This design was run with modified .lib files in place of the original ASAP7 PDK's. Gate delays, capacitances and power were changed (see the excerpt below), so these are not the results of the original ASAP7. The PDK's .lef, .gds and wire RC files are unchanged.

===== src/rtl/apb4_completer.sv =====
// -----------------------------------------------------------------------------
// apb4_completer
//
// APB4 completer that bridges an APB requester to a register bank through a
// level request/acknowledge handshake. The block checks the address, issues
// one request per valid access and stretches the APB transfer with PREADY
// wait states until the register side acknowledges or the access times out.
//
// Behaviour summary:
//   - A setup phase (PSEL=1, PENABLE=0) seen in IDLE is captured and decoded.
//   - An address below BASE_ADDR, beyond the register window or not aligned
//     to the data width completes with zero wait states and PSLVERR=1.
//   - A write with PSTRB=0 completes with zero wait states as an OKAY no-op.
//   - Otherwise o_req is raised and held until i_ack or the timeout.
//   - PREADY is a one-cycle pulse; PRDATA/PSLVERR are only non-zero with it.
//
// Ports:
//   PCLK      in   clock, rising edge
//   PRESET    in   synchronous active-high reset
//   PSEL      in   APB select
//   PENABLE   in   APB access phase
//   PWRITE    in   1 = write, 0 = read
//   PADDR     in   byte address              [ADDR_WIDTH]
//   PWDATA    in   write data                [DATA_WIDTH]
//   PSTRB     in   write byte strobes        [BYTES]
//   PREADY    out  transfer complete (one-cycle pulse)
//   PRDATA    out  read data, valid with PREADY [DATA_WIDTH]
//   PSLVERR   out  transfer error, valid with PREADY
//   o_req     out  register request, held until i_ack or timeout
//   o_wr      out  1 = write, 0 = read
//   o_addr    out  register index            [IDX_W]
//   o_wdata   out  write data                [DATA_WIDTH]
//   o_wstrb   out  byte enables, zero on reads [BYTES]
//   i_ack     in   register side done (looked at only while o_req = 1)
//   i_rdata   in   read data, valid with i_ack [DATA_WIDTH]
//   i_err     in   register-side error, valid with i_ack
// -----------------------------------------------------------------------------
module apb4_completer #(
  parameter int          ADDR_WIDTH = 16,
  parameter int          DATA_WIDTH = 32,
  parameter int unsigned BASE_ADDR  = 0,
  parameter int          NUM_REGS   = 16,
  parameter int          TIMEOUT    = 15,
  localparam int         BYTES      = DATA_WIDTH / 8,
  localparam int         IDX_W      = $clog2(NUM_REGS)
) (
  input  logic                  PCLK,
  input  logic                  PRESET,
  input  logic                  PSEL,
  input  logic                  PENABLE,
  input  logic                  PWRITE,
  input  logic [ADDR_WIDTH-1:0] PADDR,
  input  logic [DATA_WIDTH-1:0] PWDATA,
  input  logic [BYTES-1:0]      PSTRB,
  output logic                  PREADY,
  output logic [DATA_WIDTH-1:0] PRDATA,
  output logic                  PSLVERR,
  output logic                  o_req,
  output logic                  o_wr,
  output logic [IDX_W-1:0]      o_addr,
  output logic [DATA_WIDTH-1:0] o_wdata,
  output logic [BYTES-1:0]      o_wstrb,
  input  logic                  i_ack,
  input  logic [DATA_WIDTH-1:0] i_rdata,
  input  logic                  i_err
);

  // Address decode constants. The decode works one bit wider than PADDR so
  // that PADDR - BASE_ADDR can never silently wrap into the valid window.
  localparam int                AL         = $clog2(BYTES);
  localparam logic [ADDR_WIDTH:0] BASE_EXT = (ADDR_WIDTH+1)'(BASE_ADDR);
  localparam logic [ADDR_WIDTH:0] SPAN_EXT = (ADDR_WIDTH+1)'(NUM_REGS * BYTES);
  localparam logic [ADDR_WIDTH-1:0] ALIGN_MASK = ADDR_WIDTH'(BYTES - 1);

  // Timeout counter sizing. The counter holds the number of completed WAIT
  // cycles, so it only has to reach TIMEOUT-1 before the expiry compare.
  localparam int             CNT_W  = (TIMEOUT > 1) ? $clog2(TIMEOUT + 1) : 1;
  localparam bit             TO_EN  = (TIMEOUT != 0);
  localparam logic [CNT_W-1:0] TO_VAL = CNT_W'(TIMEOUT);

  typedef enum logic [1:0] {
    ST_IDLE = 2'd0,
    ST_WAIT = 2'd1,
    ST_RESP = 2'd2
  } state_t;

  state_t                state_r;
  state_t                state_s;
  logic [CNT_W-1:0]      cnt_r;
  logic [CNT_W-1:0]      cnt_s;
  logic [CNT_W-1:0]      cnt_inc_s;

  // Next values for every registered output.
  logic                  pready_s;
  logic                  pslverr_s;
  logic [DATA_WIDTH-1:0] prdata_s;
  logic                  req_s;
  logic                  wr_s;
  logic [IDX_W-1:0]      addr_s;
  logic [DATA_WIDTH-1:0] wdata_s;
  logic [BYTES-1:0]      wstrb_s;

  // Decode results for the address currently on PADDR.
  logic                  setup_s;
  logic [ADDR_WIDTH:0]   addr_ext_s;
  logic [ADDR_WIDTH:0]   offset_s;
  logic                  below_s;
  logic                  above_s;
  logic                  unalign_s;
  logic                  dec_err_s;
  logic [IDX_W-1:0]      idx_s;

  // Address decode and range/alignment checks for the setup phase.
  always_comb begin
    setup_s    = PSEL & ~PENABLE;
    addr_ext_s = {1'b0, PADDR};
    offset_s   = addr_ext_s - BASE_EXT;
    below_s    = (addr_ext_s < BASE_EXT);
    above_s    = (offset_s >= SPAN_EXT);
    unalign_s  = ((PADDR & ALIGN_MASK) != '0);
    dec_err_s  = below_s | above_s | unalign_s;
    idx_s      = IDX_W'(offset_s >> AL);
    cnt_inc_s  = cnt_r + CNT_W'(1);
  end

  // Next-state and next-output logic for the transfer FSM.
  always_comb begin
    state_s   = state_r;
    cnt_s     = cnt_r;
    pready_s  = 1'b0;
    pslverr_s = PSLVERR;
    prdata_s  = PRDATA;
    req_s     = o_req;
    wr_s      = o_wr;
    addr_s    = o_addr;
    wdata_s   = o_wdata;
    wstrb_s   = o_wstrb;

    case (state_r)
      ST_IDLE: begin
        req_s     = 1'b0;
        pslverr_s = 1'b0;
        prdata_s  = '0;
        // An access phase without a preceding setup phase is ignored here.
        if (setup_s) begin
          if (dec_err_s) begin
            state_s   = ST_RESP;
            pready_s  = 1'b1;
            pslverr_s = 1'b1;
          end else if (PWRITE && (PSTRB == '0)) begin
            // A write that enables no byte lanes is completed locally.
            state_s   = ST_RESP;
            pready_s  = 1'b1;
          end else begin
            state_s = ST_WAIT;
            req_s   = 1'b1;
            cnt_s   = '0;
            addr_s  = idx_s;
            wr_s    = PWRITE;
            wdata_s = PWRITE ? PWDATA : '0;
            wstrb_s = PWRITE ? PSTRB : '0;
          end
        end else begin
          state_s = ST_IDLE;
        end
      end

      ST_WAIT: begin
        req_s = 1'b1;
        cnt_s = cnt_inc_s;
        // An acknowledge in the expiry cycle still completes normally.
        if (i_ack) begin
          state_s   = ST_RESP;
          req_s     = 1'b0;
          pready_s  = 1'b1;
          pslverr_s = i_err;
          prdata_s  = (!o_wr && !i_err) ? i_rdata : '0;
        end else if (TO_EN && (cnt_inc_s == TO_VAL)) begin
          state_s   = ST_RESP;
          req_s     = 1'b0;
          pready_s  = 1'b1;
          pslverr_s = 1'b1;
          prdata_s  = '0;
        end else begin
          state_s = ST_WAIT;
        end
      end

      ST_RESP: begin
        // PREADY was high for this one cycle; always return to IDLE, even if
        // the requester has already dropped PSEL.
        state_s   = ST_IDLE;
        req_s     = 1'b0;
        pslverr_s = 1'b0;
        prdata_s  = '0;
      end

      default: begin
        state_s   = ST_IDLE;
        req_s     = 1'b0;
        pslverr_s = 1'b0;
        prdata_s  = '0;
      end
    endcase
  end

  // State, counter and output registers with synchronous reset.
  always_ff @(posedge PCLK) begin
    if (PRESET) begin
      state_r <= ST_IDLE;
      cnt_r   <= '0;
      PREADY  <= 1'b0;
      PSLVERR <= 1'b0;
      PRDATA  <= '0;
      o_req   <= 1'b0;
      o_wr    <= 1'b0;
      o_addr  <= '0;
      o_wdata <= '0;
      o_wstrb <= '0;
    end else begin
      state_r <= state_s;
      cnt_r   <= cnt_s;
      PREADY  <= pready_s;
      PSLVERR <= pslverr_s;
      PRDATA  <= prdata_s;
      o_req   <= req_s;
      o_wr    <= wr_s;
      o_addr  <= addr_s;
      o_wdata <= wdata_s;
      o_wstrb <= wstrb_s;
    end
  end

endmodule

===== config.mk =====
export PLATFORM = asap7
export DESIGN_NAME = apb4_completer
export DESIGN_NICKNAME = d
export VERILOG_FILES = /design/src/rtl/apb4_completer.sv
export SDC_FILE = /design/constraint.sdc
export NUM_CORES = 1
export LEC_CHECK = 0
export BC_NLDM_LIB_FILES = /design/modified/asap7sc7p5t_AO_RVT_FF_nldm_211120.lib /design/modified/asap7sc7p5t_INVBUF_RVT_FF_nldm_220122.lib /design/modified/asap7sc7p5t_OA_RVT_FF_nldm_211120.lib /design/modified/asap7sc7p5t_SIMPLE_RVT_FF_nldm_211120.lib /design/modified/asap7sc7p5t_SEQ_RVT_FF_nldm_220123.lib
export BUFFER_PORTS_ARGS = -buffer_cell BUFx2_ASAP7_75t_R
export CAP_MARGIN = 20
export CORE_MARGIN = 1
export CORE_UTILIZATION = 45
export CORNER = BC
export CTS_CLUSTER_SIZE = 25
export DETAILED_ROUTE_END_ITERATION = 12
export GPL_ROUTABILITY_DRIVEN = 0
export HOLD_SLACK_MARGIN = 10.0
export PLACE_DENSITY = 0.77
export SETUP_SLACK_MARGIN = 5.0
export SLEW_MARGIN = 20
export SYNTH_ARGS = -nofsm -noshare
export SYNTH_HDL_FRONTEND = slang
export SYNTH_SLANG_ARGS = --single-unit

===== constraint.sdc =====
# times in ps, capacitances in fF
create_clock -name PCLK -period 250 [get_ports PCLK]
set_input_delay 50 -clock PCLK [delete_from_list [all_inputs] [get_ports PCLK]]
set_output_delay 50 -clock PCLK [all_outputs]
set_load 2 [all_outputs]

===== asap7_excerpts/config.mk =====
# Some lines of asap7/config.mk
# A value set with ?= is a default, which the design's own settings replace.
export DONT_USE_CELLS          = *x1p*_ASAP7* *xp*_ASAP7*
export DONT_USE_CELLS          += SDF* ICG*
export IO_PLACER_H             ?= M4
export IO_PLACER_V             ?= M5
export MIN_ROUTING_LAYER       ?= M2
export MIN_CLK_ROUTING_LAYER   ?= M4
export MAX_ROUTING_LAYER       ?= M7

===== asap7_excerpts/tech.lef =====
# Some lines of asap7/lef/asap7_tech_1x_201209.lef
LAYER M1
  TYPE ROUTING ;
  DIRECTION VERTICAL ;
  PITCH 0.036 ;
  WIDTH 0.018 ;
END M1
LAYER M2
  TYPE ROUTING ;
  DIRECTION HORIZONTAL ;
  WIDTH 0.018 ;
  PITCH 0.045 0.036 ;
END M2
LAYER M3
  TYPE ROUTING ;
  DIRECTION VERTICAL ;
  PITCH 0.036 ;
  WIDTH 0.018 ;
END M3
LAYER M4
  TYPE ROUTING ;
  DIRECTION HORIZONTAL ;
  PITCH 0.048 ;
  WIDTH 0.024 ;
END M4
LAYER M5
  TYPE ROUTING ;
  DIRECTION VERTICAL ;
  PITCH 0.048 ;
  WIDTH 0.024 ;
END M5
LAYER M6
  TYPE ROUTING ;
  DIRECTION HORIZONTAL ;
  PITCH 0.064 ;
  WIDTH 0.032 ;
END M6
LAYER M7
  TYPE ROUTING ;
  DIRECTION VERTICAL ;
  PITCH 0.064 ;
  WIDTH 0.032 ;
  TYPE ROUTING ;
  DIRECTION VERTICAL ;
END M7
# Some lines of asap7/lef/asap7sc7p5t_28_R_1x_220121a.lef
SITE asap7sc7p5t
  CLASS CORE ;
  SIZE 0.054 BY 0.270 ;
END asap7sc7p5t

===== asap7_excerpts/setRC.tcl =====
# Some lines of asap7/setRC.tcl
# kohm/um and fF/um, for estimates until the routed wires are extracted.
set_layer_rc -layer M2 -resistance 4.62311E-02 -capacitance 1.84542E-01
set_layer_rc -layer M3 -resistance 3.63251E-02 -capacitance 1.53955E-01
set_layer_rc -layer M4 -resistance 2.03083E-02 -capacitance 1.89434E-01
set_layer_rc -layer M5 -resistance 1.93005E-02 -capacitance 1.71593E-01
set_layer_rc -layer M6 -resistance 1.18619E-02 -capacitance 1.76146E-01
set_layer_rc -layer M7 -resistance 1.25311E-02 -capacitance 1.47030E-01
set_wire_rc -signal -resistance 3.23151E-02 -capacitance 1.73323E-01
set_wire_rc -clock -resistance 5.13971E-02 -capacitance 1.44549E-01

===== asap7_excerpts/modified/cells.lib =====
/* Modified .lib (not the original ASAP7 values) */
/* An excerpt, not the whole library; the values are the modified ones that the flow read. Cells:
   for some kinds of gate, the type with the most total area after synthesis of run 1. It also
   covers part of the worst setup path after synthesis of run 1. Some of that path's arcs have their
   delay table, with only the index points near the path's slews and loads. Further tables are
   examples, with their first few index points only. Units and nominal conditions, the same in each
   file, are given once. Everything else is left out. */
/* /design/modified/asap7sc7p5t_AO_RVT_FF_nldm_211120.lib (modified) */
library (asap7sc7p5t_AO_RVT_FF_nldm_211120) {
  delay_model : table_lookup;
  capacitive_load_unit (1,ff);
  leakage_power_unit : "1pW";
  time_unit : "1ps";
  voltage_unit : "1V";
  nom_voltage : 0.77;
  lu_table_template (delay_template_7x7_x1) {
    variable_1 : input_net_transition;
    variable_2 : total_output_net_capacitance;
  }
  power_lut_template (power_template_7x7_x1) {
    variable_1 : input_transition_time;
    variable_2 : total_output_net_capacitance;
  }
  cell (AO21x2_ASAP7_75t_R) {
    area : 0.10206;
    pin (Y) {
      direction : output;
      function : "(A1 * A2) + (B)";
      timing () {
        related_pin : "A1";
        timing_sense : positive_unate;
        timing_type : combinational;
        cell_fall (delay_template_7x7_x1) {
          index_1 ("10, 20, 40");
          index_2 ("1.44, 2.88");
          values ( \
            "34.9051, 39.5053", \
            "40.7968, 45.3176", \
            "50.3912, 55.0974" \
          );
        }
      }
    }
    pin (A1) {
      direction : input;
      capacitance : 0.687795;
    }
    pin (A2) {
      direction : input;
      capacitance : 0.705469;
    }
    pin (B) {
      direction : input;
      capacitance : 0.70575;
    }
  }
  cell (AO22x1_ASAP7_75t_R) {
    area : 0.13122;
    leakage_power () {
      value : 58.9396;
    }
    pin (Y) {
      direction : output;
      function : "(A1 * A2) + (B1 * B2)";
      internal_power () {
        related_pin : "B2";
        when : "(!A1 * !A2 * B1)";
        rise_power (power_template_7x7_x1) {
          index_1 ("5, 10, 20");
          index_2 ("0.72, 1.44, 2.88");
          values ( \
            "0.115206, 0.119917, 0.125028", \
            "0.111297, 0.115733, 0.120906", \
            "0.107834, 0.110801, 0.115007" \
          );
        }
      }
    }
    pin (A1) {
      direction : input;
      capacitance : 0.460784;
    }
    pin (A2) {
      direction : input;
      capacitance : 0.500713;
    }
    pin (B1) {
      direction : input;
      capacitance : 0.487829;
    }
    pin (B2) {
      direction : input;
      capacitance : 0.517403;
    }
  }
}
/* /design/modified/asap7sc7p5t_INVBUF_RVT_FF_nldm_220122.lib (modified) */
library (asap7sc7p5t_INVBUF_RVT_FF_nldm_211120) {
  lu_table_template (delay_template_7x7_x1) {
    variable_1 : input_net_transition;
    variable_2 : total_output_net_capacitance;
  }
  cell (BUFx12f_ASAP7_75t_R) {
    area : 0.26244;
    pin (Y) {
      direction : output;
      function : "A";
      timing () {
        related_pin : "A";
        timing_sense : positive_unate;
        timing_type : combinational;
        cell_fall (delay_template_7x7_x1) {
          index_1 ("5, 10, 20");
          index_2 ("5.76, 11.52, 23.04");
          values ( \
            "19.7257, 22.5382, 27.2307", \
            "22.3062, 25.1208, 29.8489", \
            "27.1522, 29.9885, 34.7446" \
          );
        }
      }
    }
    pin (A) {
      direction : input;
      capacitance : 3.64245;
    }
  }
  cell (BUFx2_ASAP7_75t_R) {
    area : 0.0729;
    leakage_power () {
      value : 104.374;
    }
    pin (Y) {
      direction : output;
      function : "A";
    }
    pin (A) {
      direction : input;
      capacitance : 0.807859;
    }
  }
  cell (INVx1_ASAP7_75t_R) {
    area : 0.04374;
    leakage_power () {
      value : 24.136;
    }
    pin (Y) {
      direction : output;
      function : "!A";
    }
    pin (A) {
      direction : input;
      capacitance : 0.895668;
    }
  }
  cell (INVx4_ASAP7_75t_R) {
    area : 0.08748;
    pin (Y) {
      direction : output;
      function : "!A";
      timing () {
        related_pin : "A";
        timing_sense : negative_unate;
        timing_type : combinational;
        cell_fall (delay_template_7x7_x1) {
          index_1 ("40, 80");
          index_2 ("2.88, 5.76");
          values ( \
            "10.2597, 14.6318", \
            "12.6934, 18.4631" \
          );
        }
      }
    }
    pin (A) {
      direction : input;
      capacitance : 3.39722;
    }
  }
}
/* /design/modified/asap7sc7p5t_OA_RVT_FF_nldm_211120.lib (modified) */
library (asap7sc7p5t_OA_RVT_FF_nldm_211120) {
  lu_table_template (delay_template_7x7_x1) {
    variable_1 : input_net_transition;
    variable_2 : total_output_net_capacitance;
  }
  cell (OA211x2_ASAP7_75t_R) {
    area : 0.11664;
    leakage_power () {
      value : 93.3895;
    }
    pin (Y) {
      direction : output;
      function : "(A1 * B * C) + (A2 * B * C)";
      timing () {
        related_pin : "A1";
        timing_sense : positive_unate;
        timing_type : combinational;
        cell_rise (delay_template_7x7_x1) {
          index_1 ("5, 10");
          index_2 ("1.44, 2.88, 5.76");
          values ( \
            "32.5231, 37.3691, 45.3728", \
            "34.9082, 39.5934, 47.6356" \
          );
        }
      }
    }
    pin (A1) {
      direction : input;
      capacitance : 0.795514;
    }
    pin (A2) {
      direction : input;
      capacitance : 0.838516;
    }
    pin (B) {
      direction : input;
      capacitance : 0.642415;
    }
    pin (C) {
      direction : input;
      capacitance : 0.657474;
    }
  }
}
/* /design/modified/asap7sc7p5t_SIMPLE_RVT_FF_nldm_211120.lib (modified) */
library (asap7sc7p5t_SIMPLE_RVT_FF_nldm_250407) {
  lu_table_template (delay_template_7x7) {
    variable_1 : input_net_transition;
    variable_2 : total_output_net_capacitance;
  }
  power_lut_template (power_template_7x7) {
    variable_1 : input_transition_time;
    variable_2 : total_output_net_capacitance;
  }
  cell (AND4x1_ASAP7_75t_R) {
    area : 0.10206;
    cell_leakage_power : 53.5471;
    leakage_power () {
      value : 53.5471;
    }
    pin (Y) {
      direction : output;
      function : "(A * B * C * D)";
      timing () {
        related_pin : "A";
        timing_sense : positive_unate;
        timing_type : combinational;
        cell_rise (delay_template_7x7) {
          index_1 ("5, 10");
          index_2 ("0.72, 1.44");
          values ( \
            "21.3184, 24.55", \
            "22.6149, 25.845" \
          );
        }
      }
      internal_power () {
        related_pin : "D";
        rise_power (power_template_7x7) {
          index_1 ("5, 10, 20");
          index_2 ("0.72, 1.44");
          values ( \
            "0.215032, 0.219105", \
            "0.209505, 0.2135", \
            "0.203642, 0.207092" \
          );
        }
      }
    }
    pin (A) {
      direction : input;
      capacitance : 0.91405;
    }
    pin (B) {
      direction : input;
      capacitance : 0.853264;
    }
    pin (C) {
      direction : input;
      capacitance : 0.850834;
    }
    pin (D) {
      direction : input;
      capacitance : 0.875778;
    }
  }
  cell (NAND2x1_ASAP7_75t_R) {
    area : 0.08748;
    cell_leakage_power : 72.2926;
    leakage_power () {
      value : 72.2926;
    }
    pin (Y) {
      direction : output;
      function : "(!A) + (!B)";
      timing () {
        related_pin : "A";
        timing_sense : negative_unate;
        timing_type : combinational;
        cell_rise (delay_template_7x7) {
          index_1 ("5, 10");
          index_2 ("0.72, 1.44");
          values ( \
            "13.4936, 16.9775", \
            "16.3455, 19.8503" \
          );
        }
      }
    }
    pin (A) {
      direction : input;
      capacitance : 1.40267;
    }
    pin (B) {
      direction : input;
      capacitance : 1.40471;
    }
  }
  cell (NOR2x1_ASAP7_75t_R) {
    area : 0.08748;
    cell_leakage_power : 57.7999;
    leakage_power () {
      value : 57.7999;
    }
    pin (Y) {
      direction : output;
      function : "(!A * !B)";
      timing () {
        related_pin : "A";
        timing_sense : negative_unate;
        timing_type : combinational;
        cell_rise (delay_template_7x7) {
          index_1 ("5, 10");
          index_2 ("0.72, 1.44, 2.88");
          values ( \
            "9.12969, 11.6715, 16.6431", \
            "10.7696, 13.3926, 18.389" \
          );
        }
      }
    }
    pin (A) {
      direction : input;
      capacitance : 1.40538;
    }
    pin (B) {
      direction : input;
      capacitance : 1.42441;
    }
  }
  cell (OR3x2_ASAP7_75t_R) {
    area : 0.10206;
    pin (Y) {
      direction : output;
      function : "(A) + (B) + (C)";
      timing () {
        related_pin : "B";
        timing_sense : positive_unate;
        timing_type : combinational;
        cell_fall (delay_template_7x7) {
          index_1 ("20, 40");
          index_2 ("2.88, 5.76");
          values ( \
            "33.1343, 38.3313", \
            "37.7804, 43.0389" \
          );
        }
      }
    }
    pin (A) {
      direction : input;
      capacitance : 0.661117;
    }
    pin (B) {
      direction : input;
      capacitance : 0.619265;
    }
    pin (C) {
      direction : input;
      capacitance : 0.649842;
    }
  }
  cell (OR4x2_ASAP7_75t_R) {
    area : 0.11664;
    cell_leakage_power : 105.115;
    leakage_power () {
      value : 105.115;
    }
    pin (Y) {
      direction : output;
      function : "(A) + (B) + (C) + (D)";
      timing () {
        related_pin : "B";
        timing_sense : positive_unate;
        timing_type : combinational;
        cell_fall (delay_template_7x7) {
          index_1 ("20, 40");
          index_2 ("1.44, 2.88, 5.76, 11.52");
          values ( \
            "36.2377, 39.8349, 45.6042, 55.0584", \
            "41.1148, 44.7256, 50.4802, 59.9726" \
          );
        }
      }
    }
    pin (A) {
      direction : input;
      capacitance : 0.663523;
    }
    pin (B) {
      direction : input;
      capacitance : 0.62011;
    }
    pin (C) {
      direction : input;
      capacitance : 0.6178;
    }
    pin (D) {
      direction : input;
      capacitance : 0.636012;
    }
  }
  cell (XOR2x2_ASAP7_75t_R) {
    area : 0.16038;
    cell_leakage_power : 178.224;
    leakage_power () {
      value : 178.224;
    }
    pin (Y) {
      direction : output;
      function : "(A * !B) + (!A * B)";
      timing () {
        related_pin : "A";
        timing_sense : non_unate;
        timing_type : combinational;
        cell_rise (delay_template_7x7) {
          index_1 ("5, 10");
          index_2 ("1.44, 2.88, 5.76");
          values ( \
            "30.7469, 34.188, 40.0458", \
            "32.7, 36.1466, 42.0032" \
          );
        }
      }
    }
    pin (A) {
      direction : input;
      capacitance : 0.965951;
    }
    pin (B) {
      direction : input;
      capacitance : 1.04929;
    }
  }
}
/* /design/modified/asap7sc7p5t_SEQ_RVT_FF_nldm_220123.lib (modified) */
library (asap7sc7p5t_SEQ_RVT_FF_nldm_220123) {
  lu_table_template (delay_template_7x7) {
    variable_1 : input_net_transition;
    variable_2 : total_output_net_capacitance;
  }
  power_lut_template (passive_power_template_7x1) {
    variable_1 : input_transition_time;
  }
  cell (DFFHQNx1_ASAP7_75t_R) {
    area : 0.2916;
    leakage_power () {
      value : 120.558;
    }
    pin (QN) {
      direction : output;
      function : "IQN";
      timing () {
        related_pin : "CLK";
        timing_sense : non_unate;
        timing_type : rising_edge;
        cell_rise (delay_template_7x7) {
          index_1 ("5, 10, 20");
          index_2 ("2.88, 5.76, 11.52, 23.04");
          values ( \
            "55.7181, 67.6608, 88.5662, 128.398", \
            "57.7346, 69.7042, 90.6267, 130.444", \
            "61.1386, 73.0833, 93.987, 133.817" \
          );
        }
      }
    }
    pin (CLK) {
      direction : input;
      capacitance : 0.558551;
      internal_power () {
        when : "(!D * !QN)";
        fall_power (passive_power_template_7x1) {
          index_1 ("5, 10");
          values ( \
            "0.503657, 0.499592" \
          );
        }
      }
    }
    pin (D) {
      direction : input;
      capacitance : 0.664844;
    }
    ff (IQN,IQNN) {
      clocked_on : "CLK";
      next_state : "!D";
    }
  }
}

The following results are with the modified .lib, not the original.
== Use of the excerpt's cells after synthesis of run 1 ==
{| class="wikitable"
|+ Instances and area
! cell type !! number !! area (um^2)
|-
| DFFHQNx1 || 80 || 23.328
|-
| AO22x1 || 32 || 4.199
|-
| AND4x1 || 36 || 3.674
|-
| NOR2x1 || 41 || 3.587
|-
| INVx1 || 80 || 3.499
|-
| BUFx2 || 30 || 2.187
|-
| AO21x2 || 20 || 2.041
|-
| BUFx12f || 3 || 0.787
|-
| OA211x2 || 5 || 0.583
|-
| OR4x2 || 5 || 0.583
|-
| NAND2x1 || 4 || 0.350
|-
| OR3x2 || 2 || 0.204
|-
| XOR2x2 || 1 || 0.160
|-
| INVx4 || 1 || 0.087
|-
| types not in the excerpt (18) || 119 || 11.168
|-
| total || 459 || 56.439
|}

== Cell delays on the worst setup path before layout of run 1 ==
Ideal clock, no wire load.

* Path kind: register -> register
* Clock arrival at the launching flip-flop: 0.0 ps

{| class="wikitable"
|+ Arc by arc
! cell type !! arc !! edges !! input transition (ps) !! output load (fF) !! arc delay (ps)
|-
| DFFHQNx1 || CLK -> QN || rise -> rise || 0.0 || 8.00 || 73.7
|-
| INVx4 || A -> Y || rise -> fall || 71.5 || 4.27 || 14.8
|-
| OR4x2 || B -> Y || fall -> fall || 20.6 || 3.92 || 42.1
|-
| OR3x2 || B -> Y || fall -> fall || 20.5 || 4.44 || 36.1
|-
| BUFx12f || A -> Y || fall -> fall || 19.8 || 12.70 || 30.4
|-
| BUFx12f || A -> Y || fall -> fall || 16.5 || 6.80 || 26.0
|-
| AO21x2 || A1 -> Y || fall -> fall || 11.7 || 0.66 || 33.4
|}

* Data arrival time: 256.4 ps
* Required time: 235.2 ps
* Path slack: -21.2 ps

The following results are with the modified .lib, not the original.
==> run_results.csv, run 1 <==
group,metric,value,unit
placed_design,dp_cells,699,
clocking,cts_tree,"built",
power,clkPwrFrac,35.4,%
setup_path,crit_type,"register to output pin",
worst_hold_path,hold_path.startpoint,"PSTRB[3]",
timing,rsz0062_at_grt,"yes",
clocking,clock-sinks,80,
global_routing,grt.overflow.total,0,
synth,synth.yosys.seq_area_share,41.33,%
outcome,violations,"setup timing",
routing,wl_per_cell,1.853,µm
die,coreArea,123.1,µm²
setup_path,r2r_end,"PRDATA[6]$_SDFFE_PP0P_",
global_routing,grt_pass1_vias,4824,
routing,dr.pass1.iters,4,
die,dieWidth,13.20,µm
power,p_total,0.6628,mW
power,p_switching,0.2254,mW
routing,drt-initial-drc-count,95,
global_routing,grt_first_pass_wirelength,2.208,mm
timing,fin_crit,263.1,ps
timing,max_freq,3801,MHz
synth,synth_seq_cells,80,
power,power.share.combinational,14.5,%
power,seqPwrFrac,50.0,%
routing,wl_m3,615,µm
clocking,cts.reportedPaths.clkPinSlew,29,ps
die,initial_core_util,45.83,%
power,switching_share,34.01,%
timing,fin_skew,5.300,ps
synth,ys_warn_count,1,
power,peakVddDrop,5021,µV
placed_design,hpwl,1.008,mm
worst_hold_path,hold_depth,3,
timing,tightest_slew,134.7,ps
timing,worst_slack,-13.07,ps
setup_path,critPathMaxFanout,3,
setup_path,worstPathRequired,200,ps
global_routing,grtUsageTotal,9.637,%
finish,fin_nets,760,
placed_design,io_buffers,166,
clocking,cts_max_path_buffers,2,
worst_hold_path,min_to,"o_wstrb[3]$_SDFFE_PP0P_",
timing,tns,-22.66,ps
setup_path,cp-start-kind,"register",
routing,wl,1.399,mm
synth,synth_cells,459,
timing,relSlewSlack,57.92,%
setup_path,worstSetupEndpointType,"output pin",
finish,finalNonFillerCells,755,
setup_path,r2r_slack,7,ps
routing,routed-wl-m4,142,µm
routing,vias_per_cell,6.515,
clocking,cts_root_buf,"BUFx4",
die,dieArea,174.2,µm²
die,io_pins,167,
global_routing,grt_max_degree,29,
clocking,insertion_delay,83,ps
synth,synth_cell_types,32,
routing,num_vias,4919,
finish,antenna_cells,0,
routing,drc_errors,0,
finish,drive_gt1_share,52.75,%
timing,final-hold-violation-count,0,
power,powerDensity,8685,nW/µm²
die,rows,41,
routing,wl_m2,565,µm
setup_path,worstReg2RegStart,"o_req$_SDFF_PP0_",
synth,syn_nets,550,
timing,hold_ws,13.94,ps
clocking,h-tree-depth,3,
clocking,cts_made_buffers,9,
power,p_leak,49.22,nW
timing,timing.final.crit_share,105.2,%
job,max_cap_viol_count,0,
finish,final_cell_mix,"199 x BUFx2, 79 x INVx1, 78 x DFFHQNx1",
power,intPower,0.4373,mW
die,die_h,13.20,µm
setup_path,rr_worst_depth,6,
timing,drv_slew,0,
routing,antenna_left,0,
outcome,outcome,"finished with violations",
synth,synth_area_per_cell,0.1230,µm²
setup_path,cp_data_arrival_time,213,ps
finish,syn_to_final_growth,35.21,%
worst_hold_path,min_path_type,"primary input to register",
timing,setup_viol,2,
synth,synth_area,56.44,µm²
finish,final_common_cell,"BUFx2",
==> synthesized netlist by cell type (all sizes together) <==
cell type  number  share of area (%)
DFFHQN         80                 41
OR3             4               0.67
AO21           38                6.4
AOI211          1               0.31
OA22            1               0.26
OR4             9                1.8
NAND2           4               0.62
NOR3            1               0.28
XOR2            1               0.28
OAI21           1               0.21
OA31            1               0.39
NOR2           41                6.4
AND4           36                6.5
INV            83                6.6
BUF            39                6.3
AND5            3               0.62
OR2             2               0.31
OR5             1               0.21
AOI221          1               0.36
AO32            3               0.62
OA211           5                1.0
AND2           33                5.1
AO22           32                7.4
AND3           39                6.0
==> sequential cells by signal, summed over array words and instances, names as in the netlist <==
| register | flops |
|---|---|
| o_wstrb | 4 |
| o_req | 1 |
| PRDATA | 32 |
| PREADY | 1 |
| o_addr | 4 |
| o_wr | 1 |
| cnt_r | 4 |
| PSLVERR | 1 |
| o_wdata | 32 |
==> worst max-delay path by stage <==
stage                            startpoint                       end  slack (ps)  cells after the start
final                     PREADY$_SDFF_PP0_                    PREADY         -13                      3
after global routing      PREADY$_SDFF_PP0_                    PREADY         -21                      3
after CTS                 PREADY$_SDFF_PP0_                    PREADY         -15                      3
after detailed placement           PADDR[7]  o_wdata[14]$_SDFFE_PP0P_         -44                      5
after global placement             PADDR[6]  o_wdata[18]$_SDFFE_PP0P_         -41                      5
after floorplan           PREADY$_SDFF_PP0_  o_wdata[10]$_SDFFE_PP0P_         -12                      6
==> logic make-up (layout without fill, tap and decap cells) <==
kind of cell	after synthesis	after routing	synth area share, %
and+or+nand+nor	173	174	28.49
DFF	80	80	41.33
AOI/OAI and AO/OA	83	83	17.02
buffers and inverters	122	335	12.86
xor gates and xnor gates	1	1	0.2842
==> worst max-delay path, stage by stage, from the launching register on <==
cell      delay, ps
DFFHQNx2         74
INVx4            12
BUFx6f           23
BUFx6f           21
==> repair_timing <==
item | in CTS | in global routing
setup endpoints to repair | 39 | 8
hold endpoints to repair | 28 | 5
pin swaps | 1 | 1
gates cloned | 2 | 0
setup buffers | 1 | 5
hold buffers | 28 | 5
gates resized for setup | 12 | 4
==> final cells by class <==
type,instances,area [µm²]
multi-input cells,258,26.40
flip-flops and latches,80,23.36
inverters,83,3.718
clock buffers,15,1.443
well taps,82,2.391
repair buffers,237,19.00
fillers,649,46.83
==> stage by stage <==
stage	util, %	cell area, µm²	worst slack (ps)
floorplan	-	57.11	-12.00
global placement	57.91	71.31	-40.57
detailed placement	57.91	71.31	-44.31
CTS	61.21	75.38	-14.51
global route	61.97	76.31	-21.07
finish	61.97	76.31	-13.07
==> metal layers <==
layer	vias to the layer above	GRT usage, %	part of all wire [%]
M3	356	17.48	44
M7	-	0	0
M6	0	0	0
M1	1956	-	-
M5	2	4.100	5.4
M2	2519	22.29	40
M4	86	3.774	10
==> power groups by stage <==
stage / Combinational [mW] / Clock (mW) / Sequential [mW]
2_1_floorplan: 0.0538 / 0 / 0.345
3_3_place_gp: 0.0847 / 0 / 0.345
3_5_place_dp: 0.0854 / 0 / 0.345
4_1_cts: 0.0945 / 0.238 / 0.332
5_1_grt: 0.101 / 0.252 / 0.332
6_report: 0.0964 / 0.235 / 0.332
(Power assumes the default switching activity.)
==> inputs of run 2 (changes only) <==
--- a/config.mk
+++ b/config.mk
@@ -5,6 +5,7 @@
 export SDC_FILE = /design/constraint.sdc
 export NUM_CORES = 1
 export LEC_CHECK = 0
+export ABC_AREA = 1
 export BC_NLDM_LIB_FILES = /design/modified/asap7sc7p5t_AO_RVT_FF_nldm_211120.lib /design/modified/asap7sc7p5t_INVBUF_RVT_FF_nldm_220122.lib /design/modified/asap7sc7p5t_OA_RVT_FF_nldm_211120.lib /design/modified/asap7sc7p5t_SIMPLE_RVT_FF_nldm_211120.lib /design/modified/asap7sc7p5t_SEQ_RVT_FF_nldm_220123.lib
 export BUFFER_PORTS_ARGS = -buffer_cell BUFx2_ASAP7_75t_R
 export CAP_MARGIN = 20
The following results are with the modified .lib, not the original.
==> run 2 against run 1 <==
Against the previous run: the run still ends with setup timing unresolved; non-clock buffer count is 13 higher; synthesized cell count grew 3.7%; clock power increased by 5%; fmax up 2.5%; first-iteration DRC count rose by 27%; design area increased by 5.7%; hold slack lost 0.33 ps; combinational power is 22% higher; register-to-register slack worse by 10 ps; critical endpoint unchanged.
==> run_results.csv, run 2 <==
group,metric,value,unit
outcome,outcome,"finished with violations",
outcome,violations,"setup timing",
synth,synth_cells,476,
finish,syn_to_final_growth,38.96,%
die,initial_core_util,46.46,%
job,max_cap_viol_count,0,
clocking,cts_max_path_buffers,2,
synth,synth.yosys.seq_area_share,40.19,%
placed_design,place_area,72.77,µm²
die,dieArea,178.4,µm²
placed_design,dp_cells,718,
timing,max_freq,3895,MHz
timing,fin_crit,256.7,ps
die,coreArea,124.9,µm²
placed_design,io_buffers,166,
synth,synth_xor_area_share,0,%
routing,dr.pass1.iters,3,
routing,wl,1.343,mm
synth,synth_comb_area_leader,"compound AO/OA/AOI/OAI gates",
routing,wl_m2,506,µm
finish,final_cell_mix,"197 x BUFx2, 86 x INVx1, 79 x DFFHQNx1",
routing,drt-initial-drc-count,121,
setup_path,crit_type,"register to output pin",
finish,antenna_cells,0,
power,p_leak,55.65,nW
die,rows,41,
setup_path,cp_data_arrival_time,207,ps
routing,routed-wl-m4,137,µm
die,dieWidth,13.36,µm
power,intPower,0.4412,mW
finish,final_area,80.66,µm²
routing,wl_per_cell,1.696,µm
timing,rsz0062_at_grt,"yes",
finish,top_regs,"PRDATA x32, o_wdata x32",
clocking,cts.reportedPaths.clkPinSlew,31,ps
finish,finalNonFillerCells,792,
timing,setup_viol,12,
timing,worst_slack,-6.728,ps
die,io_pins,167,
power,powerDensity,8635,nW/µm²
power,clkPwrFrac,35.5,%
synth,yosysMostFrequentCell,"INVx1",
synth,syn_nets,567,
synth,synthTopCellsByCount,"88 x INVx1, 80 x DFFHQNx1, 47 x AND2x2, 45 x AO21x1, 44 x AOI21x1",
setup_path,cp-start-kind,"register",
timing,fin_skew,4.537,ps
timing,relSlewSlack,61.13,%
power,seqPwrFrac,47.6,%
clocking,clock-sinks,80,
setup_path,worstSetupEndpointType,"output pin",
worst_hold_path,min_path_type,"primary input to register",
clocking,insertion_delay,84,ps
global_routing,grt_pass1_vias,4616,
global_routing,grt_max_degree,45,
power,power.share.combinational,16.9,%
finish,drive_gt1_share,47.61,%
routing,wl_m3,611,µm
synth,ys_async_sr_fraction,0,%
finish,fin_nets,797,
synth,synthTopCellsByArea,"DFFHQNx1 40%, AOI21x1 8.8%, AOI22x1 8.0%",
synth,synth.top_cell.area_share,40.19,%
routing,antenna_left,0,
finish,nFillCells,644,
power,switching_share,36.64,%
synth,synth_flop_cell,"DFFHQNx1",
clocking,h-tree-depth,3,
synth,synth_area,58.04,µm²
global_routing,grtUsageTotal,9.031,%
synth,ys_warn_count,1,
clocking,cts_root_buf,"BUFx4",
die,die_h,13.36,µm
synth,synth_cell_types,26,
global_routing,grt_first_pass_wirelength,2.097,mm
routing,vias_per_cell,5.984,
routing,num_vias,4739,
clocking,cts_made_buffers,9,
synth,synth_seq_cells,80,
synth,synth_area_per_cell,0.1219,µm²
routing,drc_errors,0,
setup_path,worstPathRequired,200,ps
power,p_switching,0.2552,mW
clocking,cts_tree,"built",
timing,hold_ws,13.61,ps
finish,final_common_cell,"BUFx2",
timing,final-hold-violation-count,0,
power,peakVddDrop,6552,µV
synth,yosys.area_share.simple,22.76,%
synth,synth_fa_ha_area_share,0,%
setup_path,critPathMaxFanout,4,
synth,synth_area_leader_cell,"DFFHQNx1",
global_routing,grt.overflow.total,0,
timing,drv_slew,0,
timing,timing.final.crit_share,102.7,%
synth,synth_compound_area_share,24.97,%
timing,tightest_slew,124.4,ps
placed_design,hpwl,965.4,µm
run 2: cell count changes after synthesis, moves of 8 or more:
cell,change
INVx1,+8
BUFx2,-15
AND3x1,-36
NAND2x1,+35
AND4x1,-35
AOI21x1,+44
AOI22x1,+32
AO21x1,+27
AO22x1,-32
AO21x2,-20
AND2x2,+14
run 2: critical path: stages (launching register included):
cell and delay, ps:
DFFHQNx1 58, INVx2 12, BUFx6f 27, BUFx6f 24
run 2: path summary, 6_finish.rpt:
check                              from                  endpoint  slack, ps  cells past startpoint
hold reg to reg   cnt_r[2]$_SDFFE_PP0P_     cnt_r[2]$_SDFFE_PP0P_         67                      2
setup reg to reg  cnt_r[2]$_SDFFE_PP0P_   PRDATA[29]$_SDFFE_PP0P_         -3                      6
setup / recovery      PREADY$_SDFF_PP0_                    PREADY         -7                      3
hold / removal               PWDATA[27]  o_wdata[27]$_SDFFE_PP0P_         14                      4
run 2: stage by stage:
step,util (%),setup TNS (ps),worst slack (ps),power (mW)
after floorplan,-,-839.6,-21.31,0.4117
after global placement,58.24,-1127,-30.28,0.4479
after detailed placement,58.24,-1189,-31.76,0.4487
after CTS,62.19,-14.38,-9.432,0.6971
after global routing,64.56,-255.4,-14.56,0.7231
final,64.56,-19.75,-6.728,0.6965
run 2: layout make-up:
| cell class | count | area (µm²) | share of cell area [%] |
|---|---|---|---|
| Clock buffer | 12 | 1.225 | 1.518 |
| Multi-Input combinational cell | 275 | 28.36 | 35.16 |
| Sequential cell | 80 | 23.34 | 28.94 |
| Clock inverter | 3 | 0.2041 | 0.2531 |
| Tap cell | 82 | 2.391 | 2.965 |
| Inverter | 90 | 4.024 | 4.989 |
| Timing Repair Buffer | 250 | 21.11 | 26.17 |
run 2: what timing repair did:
action	4_1_cts	5_1_grt
pin swaps	14	21
resized for setup	13	34
setup buffers	3	7
cloned	1	8
endpoints found under the setup margin	24	81
endpoints found under the hold margin	36	4
hold buffers	36	4
run 2: power by group through the flow:
stage               Combinational (mW)  Sequential [mW]  Clock (mW)
detailed placement               0.104            0.345           0
global placement                 0.103            0.345           0
floorplan                       0.0671            0.345           0
finish                           0.118            0.331       0.247
global route                     0.123            0.332       0.268
CTS                              0.114            0.331       0.252
run 2: cell families (layout without fill, tap and decap cells):
logic type | Yosys count | in the layout
buffers and inverters | 122 | 355
and+or+nand+nor | 146 | 147
AOI/OAI and AO/OA | 128 | 128
DFF | 80 | 80
run 2: layer usage:
| metal | share of wire (%) | GRT usage [%] | vias up |
|---|---|---|---|
| M1 | - | - | 1943 |
| M2 | 38 | 19.82 | 2411 |
| M3 | 45 | 16.53 | 296 |
| M4 | 10 | 3.961 | 89 |
| M5 | 6.5 | 4.406 | 0 |
| M6 | 0 | 0 | 0 |
| M7 | 0 | 0 | - |
==> inputs of run 3 (changes only) <==
--- a/config.mk
+++ b/config.mk
@@ -15,8 +15,8 @@
 export CTS_CLUSTER_SIZE = 25
 export DETAILED_ROUTE_END_ITERATION = 12
 export GPL_ROUTABILITY_DRIVEN = 0
-export HOLD_SLACK_MARGIN = 10.0
-export PLACE_DENSITY = 0.77
+export HOLD_SLACK_MARGIN = 12.0
+export PLACE_DENSITY = 0.74
 export SETUP_SLACK_MARGIN = 5.0
 export SLEW_MARGIN = 20
 export SYNTH_ARGS = -nofsm -noshare
==> constraint.sdc (replaced) <==
# times in ps, capacitances in fF
create_clock -name PCLK -period 285 [get_ports PCLK]
set_input_delay 57 -clock PCLK [delete_from_list [all_inputs] [get_ports PCLK]]
set_output_delay 57 -clock PCLK [all_outputs]
set_load 2 [all_outputs]
The following results are with the modified .lib, not the original.
==> run 3 against run 2 <==
Against the previous run: the run now ends clean; hold slack improved by 7.8 ps; clock skew decreased by 0.067 ps; die area unchanged; sequential share of layout area increased by 1.8 points; final cell count decreased by 3.7%; combinational power decreased by 18%; critical path depth increased by 2; first-iteration DRC count decreased by 34%; utilization decreased by 3.7 points; global-route usage decreased by 0.12 points; via count decreased by 4.9%; wire length decreased by 6.0%; critical path type is now register to register; largest power group unchanged.
==> run_results.csv, run 3 (synthesis gave the netlist of run 2 again) <==
group,metric,value,unit
die,coreArea,124.9,µm²
finish,syn_to_final_growth,30.92,%
clocking,clock-sinks,80,
routing,drt-initial-drc-count,80,
clocking,h-tree-depth,3,
global_routing,grt_pass1_vias,4556,
timing,setup_viol,0,
timing,max_freq,3745,MHz
setup_path,worstPathRequired,353,ps
power,peakVddDrop,5018,µV
global_routing,grt_first_pass_wirelength,2.050,mm
finish,nFillCells,670,
setup_path,worstSetupEndpointType,"register",
finish,final_common_cell,"BUFx2",
routing,wl,1.262,mm
setup_path,cp-start-kind,"register",
finish,final_cell_mix,"203 x BUFx2, 87 x INVx1, 79 x DFFHQNx1",
setup_path,crit_type,"register to register",
routing,dr.pass1.iters,4,
routing,wl_per_cell,1.654,µm
timing,fin_crit,267.0,ps
die,rows,41,
clocking,cts_tree,"built",
routing,antenna_left,0,
placed_design,io_buffers,166,
die,initial_core_util,46.46,%
clocking,cts_root_buf,"BUFx4",
die,die_h,13.36,µm
finish,fin_nets,767,
timing,tightest_slew,143.5,ps
timing,timing.final.crit_share,93.70,%
global_routing,grt.overflow.total,0,
power,p_leak,48.12,nW
outcome,outcome,"complete, no violations",
clocking,insertion_delay,84,ps
routing,drc_errors,0,
setup_path,cp_data_arrival_time,335,ps
clocking,cts.reportedPaths.clkPinSlew,31,ps
finish,top_regs,"PRDATA x32, o_wdata x32",
timing,final-hold-violation-count,0,
global_routing,grtUsageTotal,8.912,%
finish,drive_gt1_share,44.64,%
timing,relSlewSlack,55.16,%
die,io_pins,167,
finish,antenna_cells,0,
timing,fin_skew,4.470,ps
timing,drv_slew,0,
global_routing,grt_max_degree,45,
routing,vias_per_cell,5.910,
clocking,cts_max_path_buffers,2,
worst_hold_path,min_path_type,"primary input to register",
timing,hold_ws,21.40,ps
die,dieWidth,13.36,µm
timing,rsz0062_at_grt,"no",
placed_design,hpwl,952.7,µm
job,max_cap_viol_count,0,
die,dieArea,178.4,µm²
clocking,cts_made_buffers,9,
power,p_total,0.6112,mW
setup_path,critPathMaxFanout,18,
power,powerDensity,8043,nW/µm²
routing,num_vias,4509,
run 3: changes by cell type in the layout (fill, tap and decap cells not counted), sizes merged:
cell  before  now
INV       93   92
AND2      49   48
BUF      262  235
run 3: path summary, 6_finish.rpt:
path                                            start                  endpoint  slack [ps]  cells after the start
worst max register to register       o_req$_SDFF_PP0_   PRDATA[11]$_SDFFE_PP0P_          18                      5
worst max-delay path                 o_req$_SDFF_PP0_   PRDATA[11]$_SDFFE_PP0P_          18                      5
worst min register to register  cnt_r[2]$_SDFFE_PP0P_     cnt_r[2]$_SDFFE_PP0P_          68                      2
worst min-delay path                       PWDATA[23]  o_wdata[23]$_SDFFE_PP0P_          21                      4
run 3: routing by layer:
layer	GRT usage, %	wire [µm]	vias to the layer above
M1	-	-	1883
M2	18.99	484	2268
M3	16.31	554	266
M4	4.162	131	92
M5	4.754	92	0
M6	0	0	0
M7	0	0	-
run 3: stage by stage:
| step | area, µm² | utilization, % | std cells | TNS, ps | worst slack, ps |
|---|---|---|---|---|---|
| floorplan | 58.04 | - | 476 | 0 | 3.737 |
| global placement | 71.69 | 57.38 | 710 | 0 | 2.816 |
| detailed placement | 71.69 | 57.38 | 710 | -0.5629 | -0.5568 |
| CTS | 75.89 | 60.74 | 762 | 0 | 5.787 |
| global route | 75.99 | 60.82 | 763 | 0 | 6.237 |
| finish | 75.99 | 60.82 | 763 | 0 | 17.97 |
run 3: final cells by class:
class / count / area (µm²) / area share (%)
multi-input combinational: 274 / 27.82 / 36.61
sequential: 80 / 23.34 / 30.72
clock inverter: 2 / 0.1458 / 0.1919
inverter: 90 / 4.010 / 5.276
timing repair buffer: 221 / 16.87 / 22.20
tap: 82 / 2.391 / 3.147
clock buffer: 14 / 1.414 / 1.861
run 3: report_power, final:
part	leakage [nW]	switching, mW	internal, mW
sequential	10.6	0.000291	0.290
clock	1.35	0.158	0.0664
combinational	36.2	0.0623	0.0339
total	48.1	0.221	0.391
run 3: repair_timing:
item / CTS / global route
resized for setup: 1 / 1
endpoints found under the hold margin: 36 / 0
setup endpoints to repair: 1 / 1
setup buffers: 0 / 1
hold buffers: 36 / 0
run 3: critical path, stage by stage, from the launching register on:
cell,delay [ps]
DFFHQNx2,78
BUFx3,39
NOR2x2,31
NAND2x2,27
BUFx6f,49
NOR2x1,17
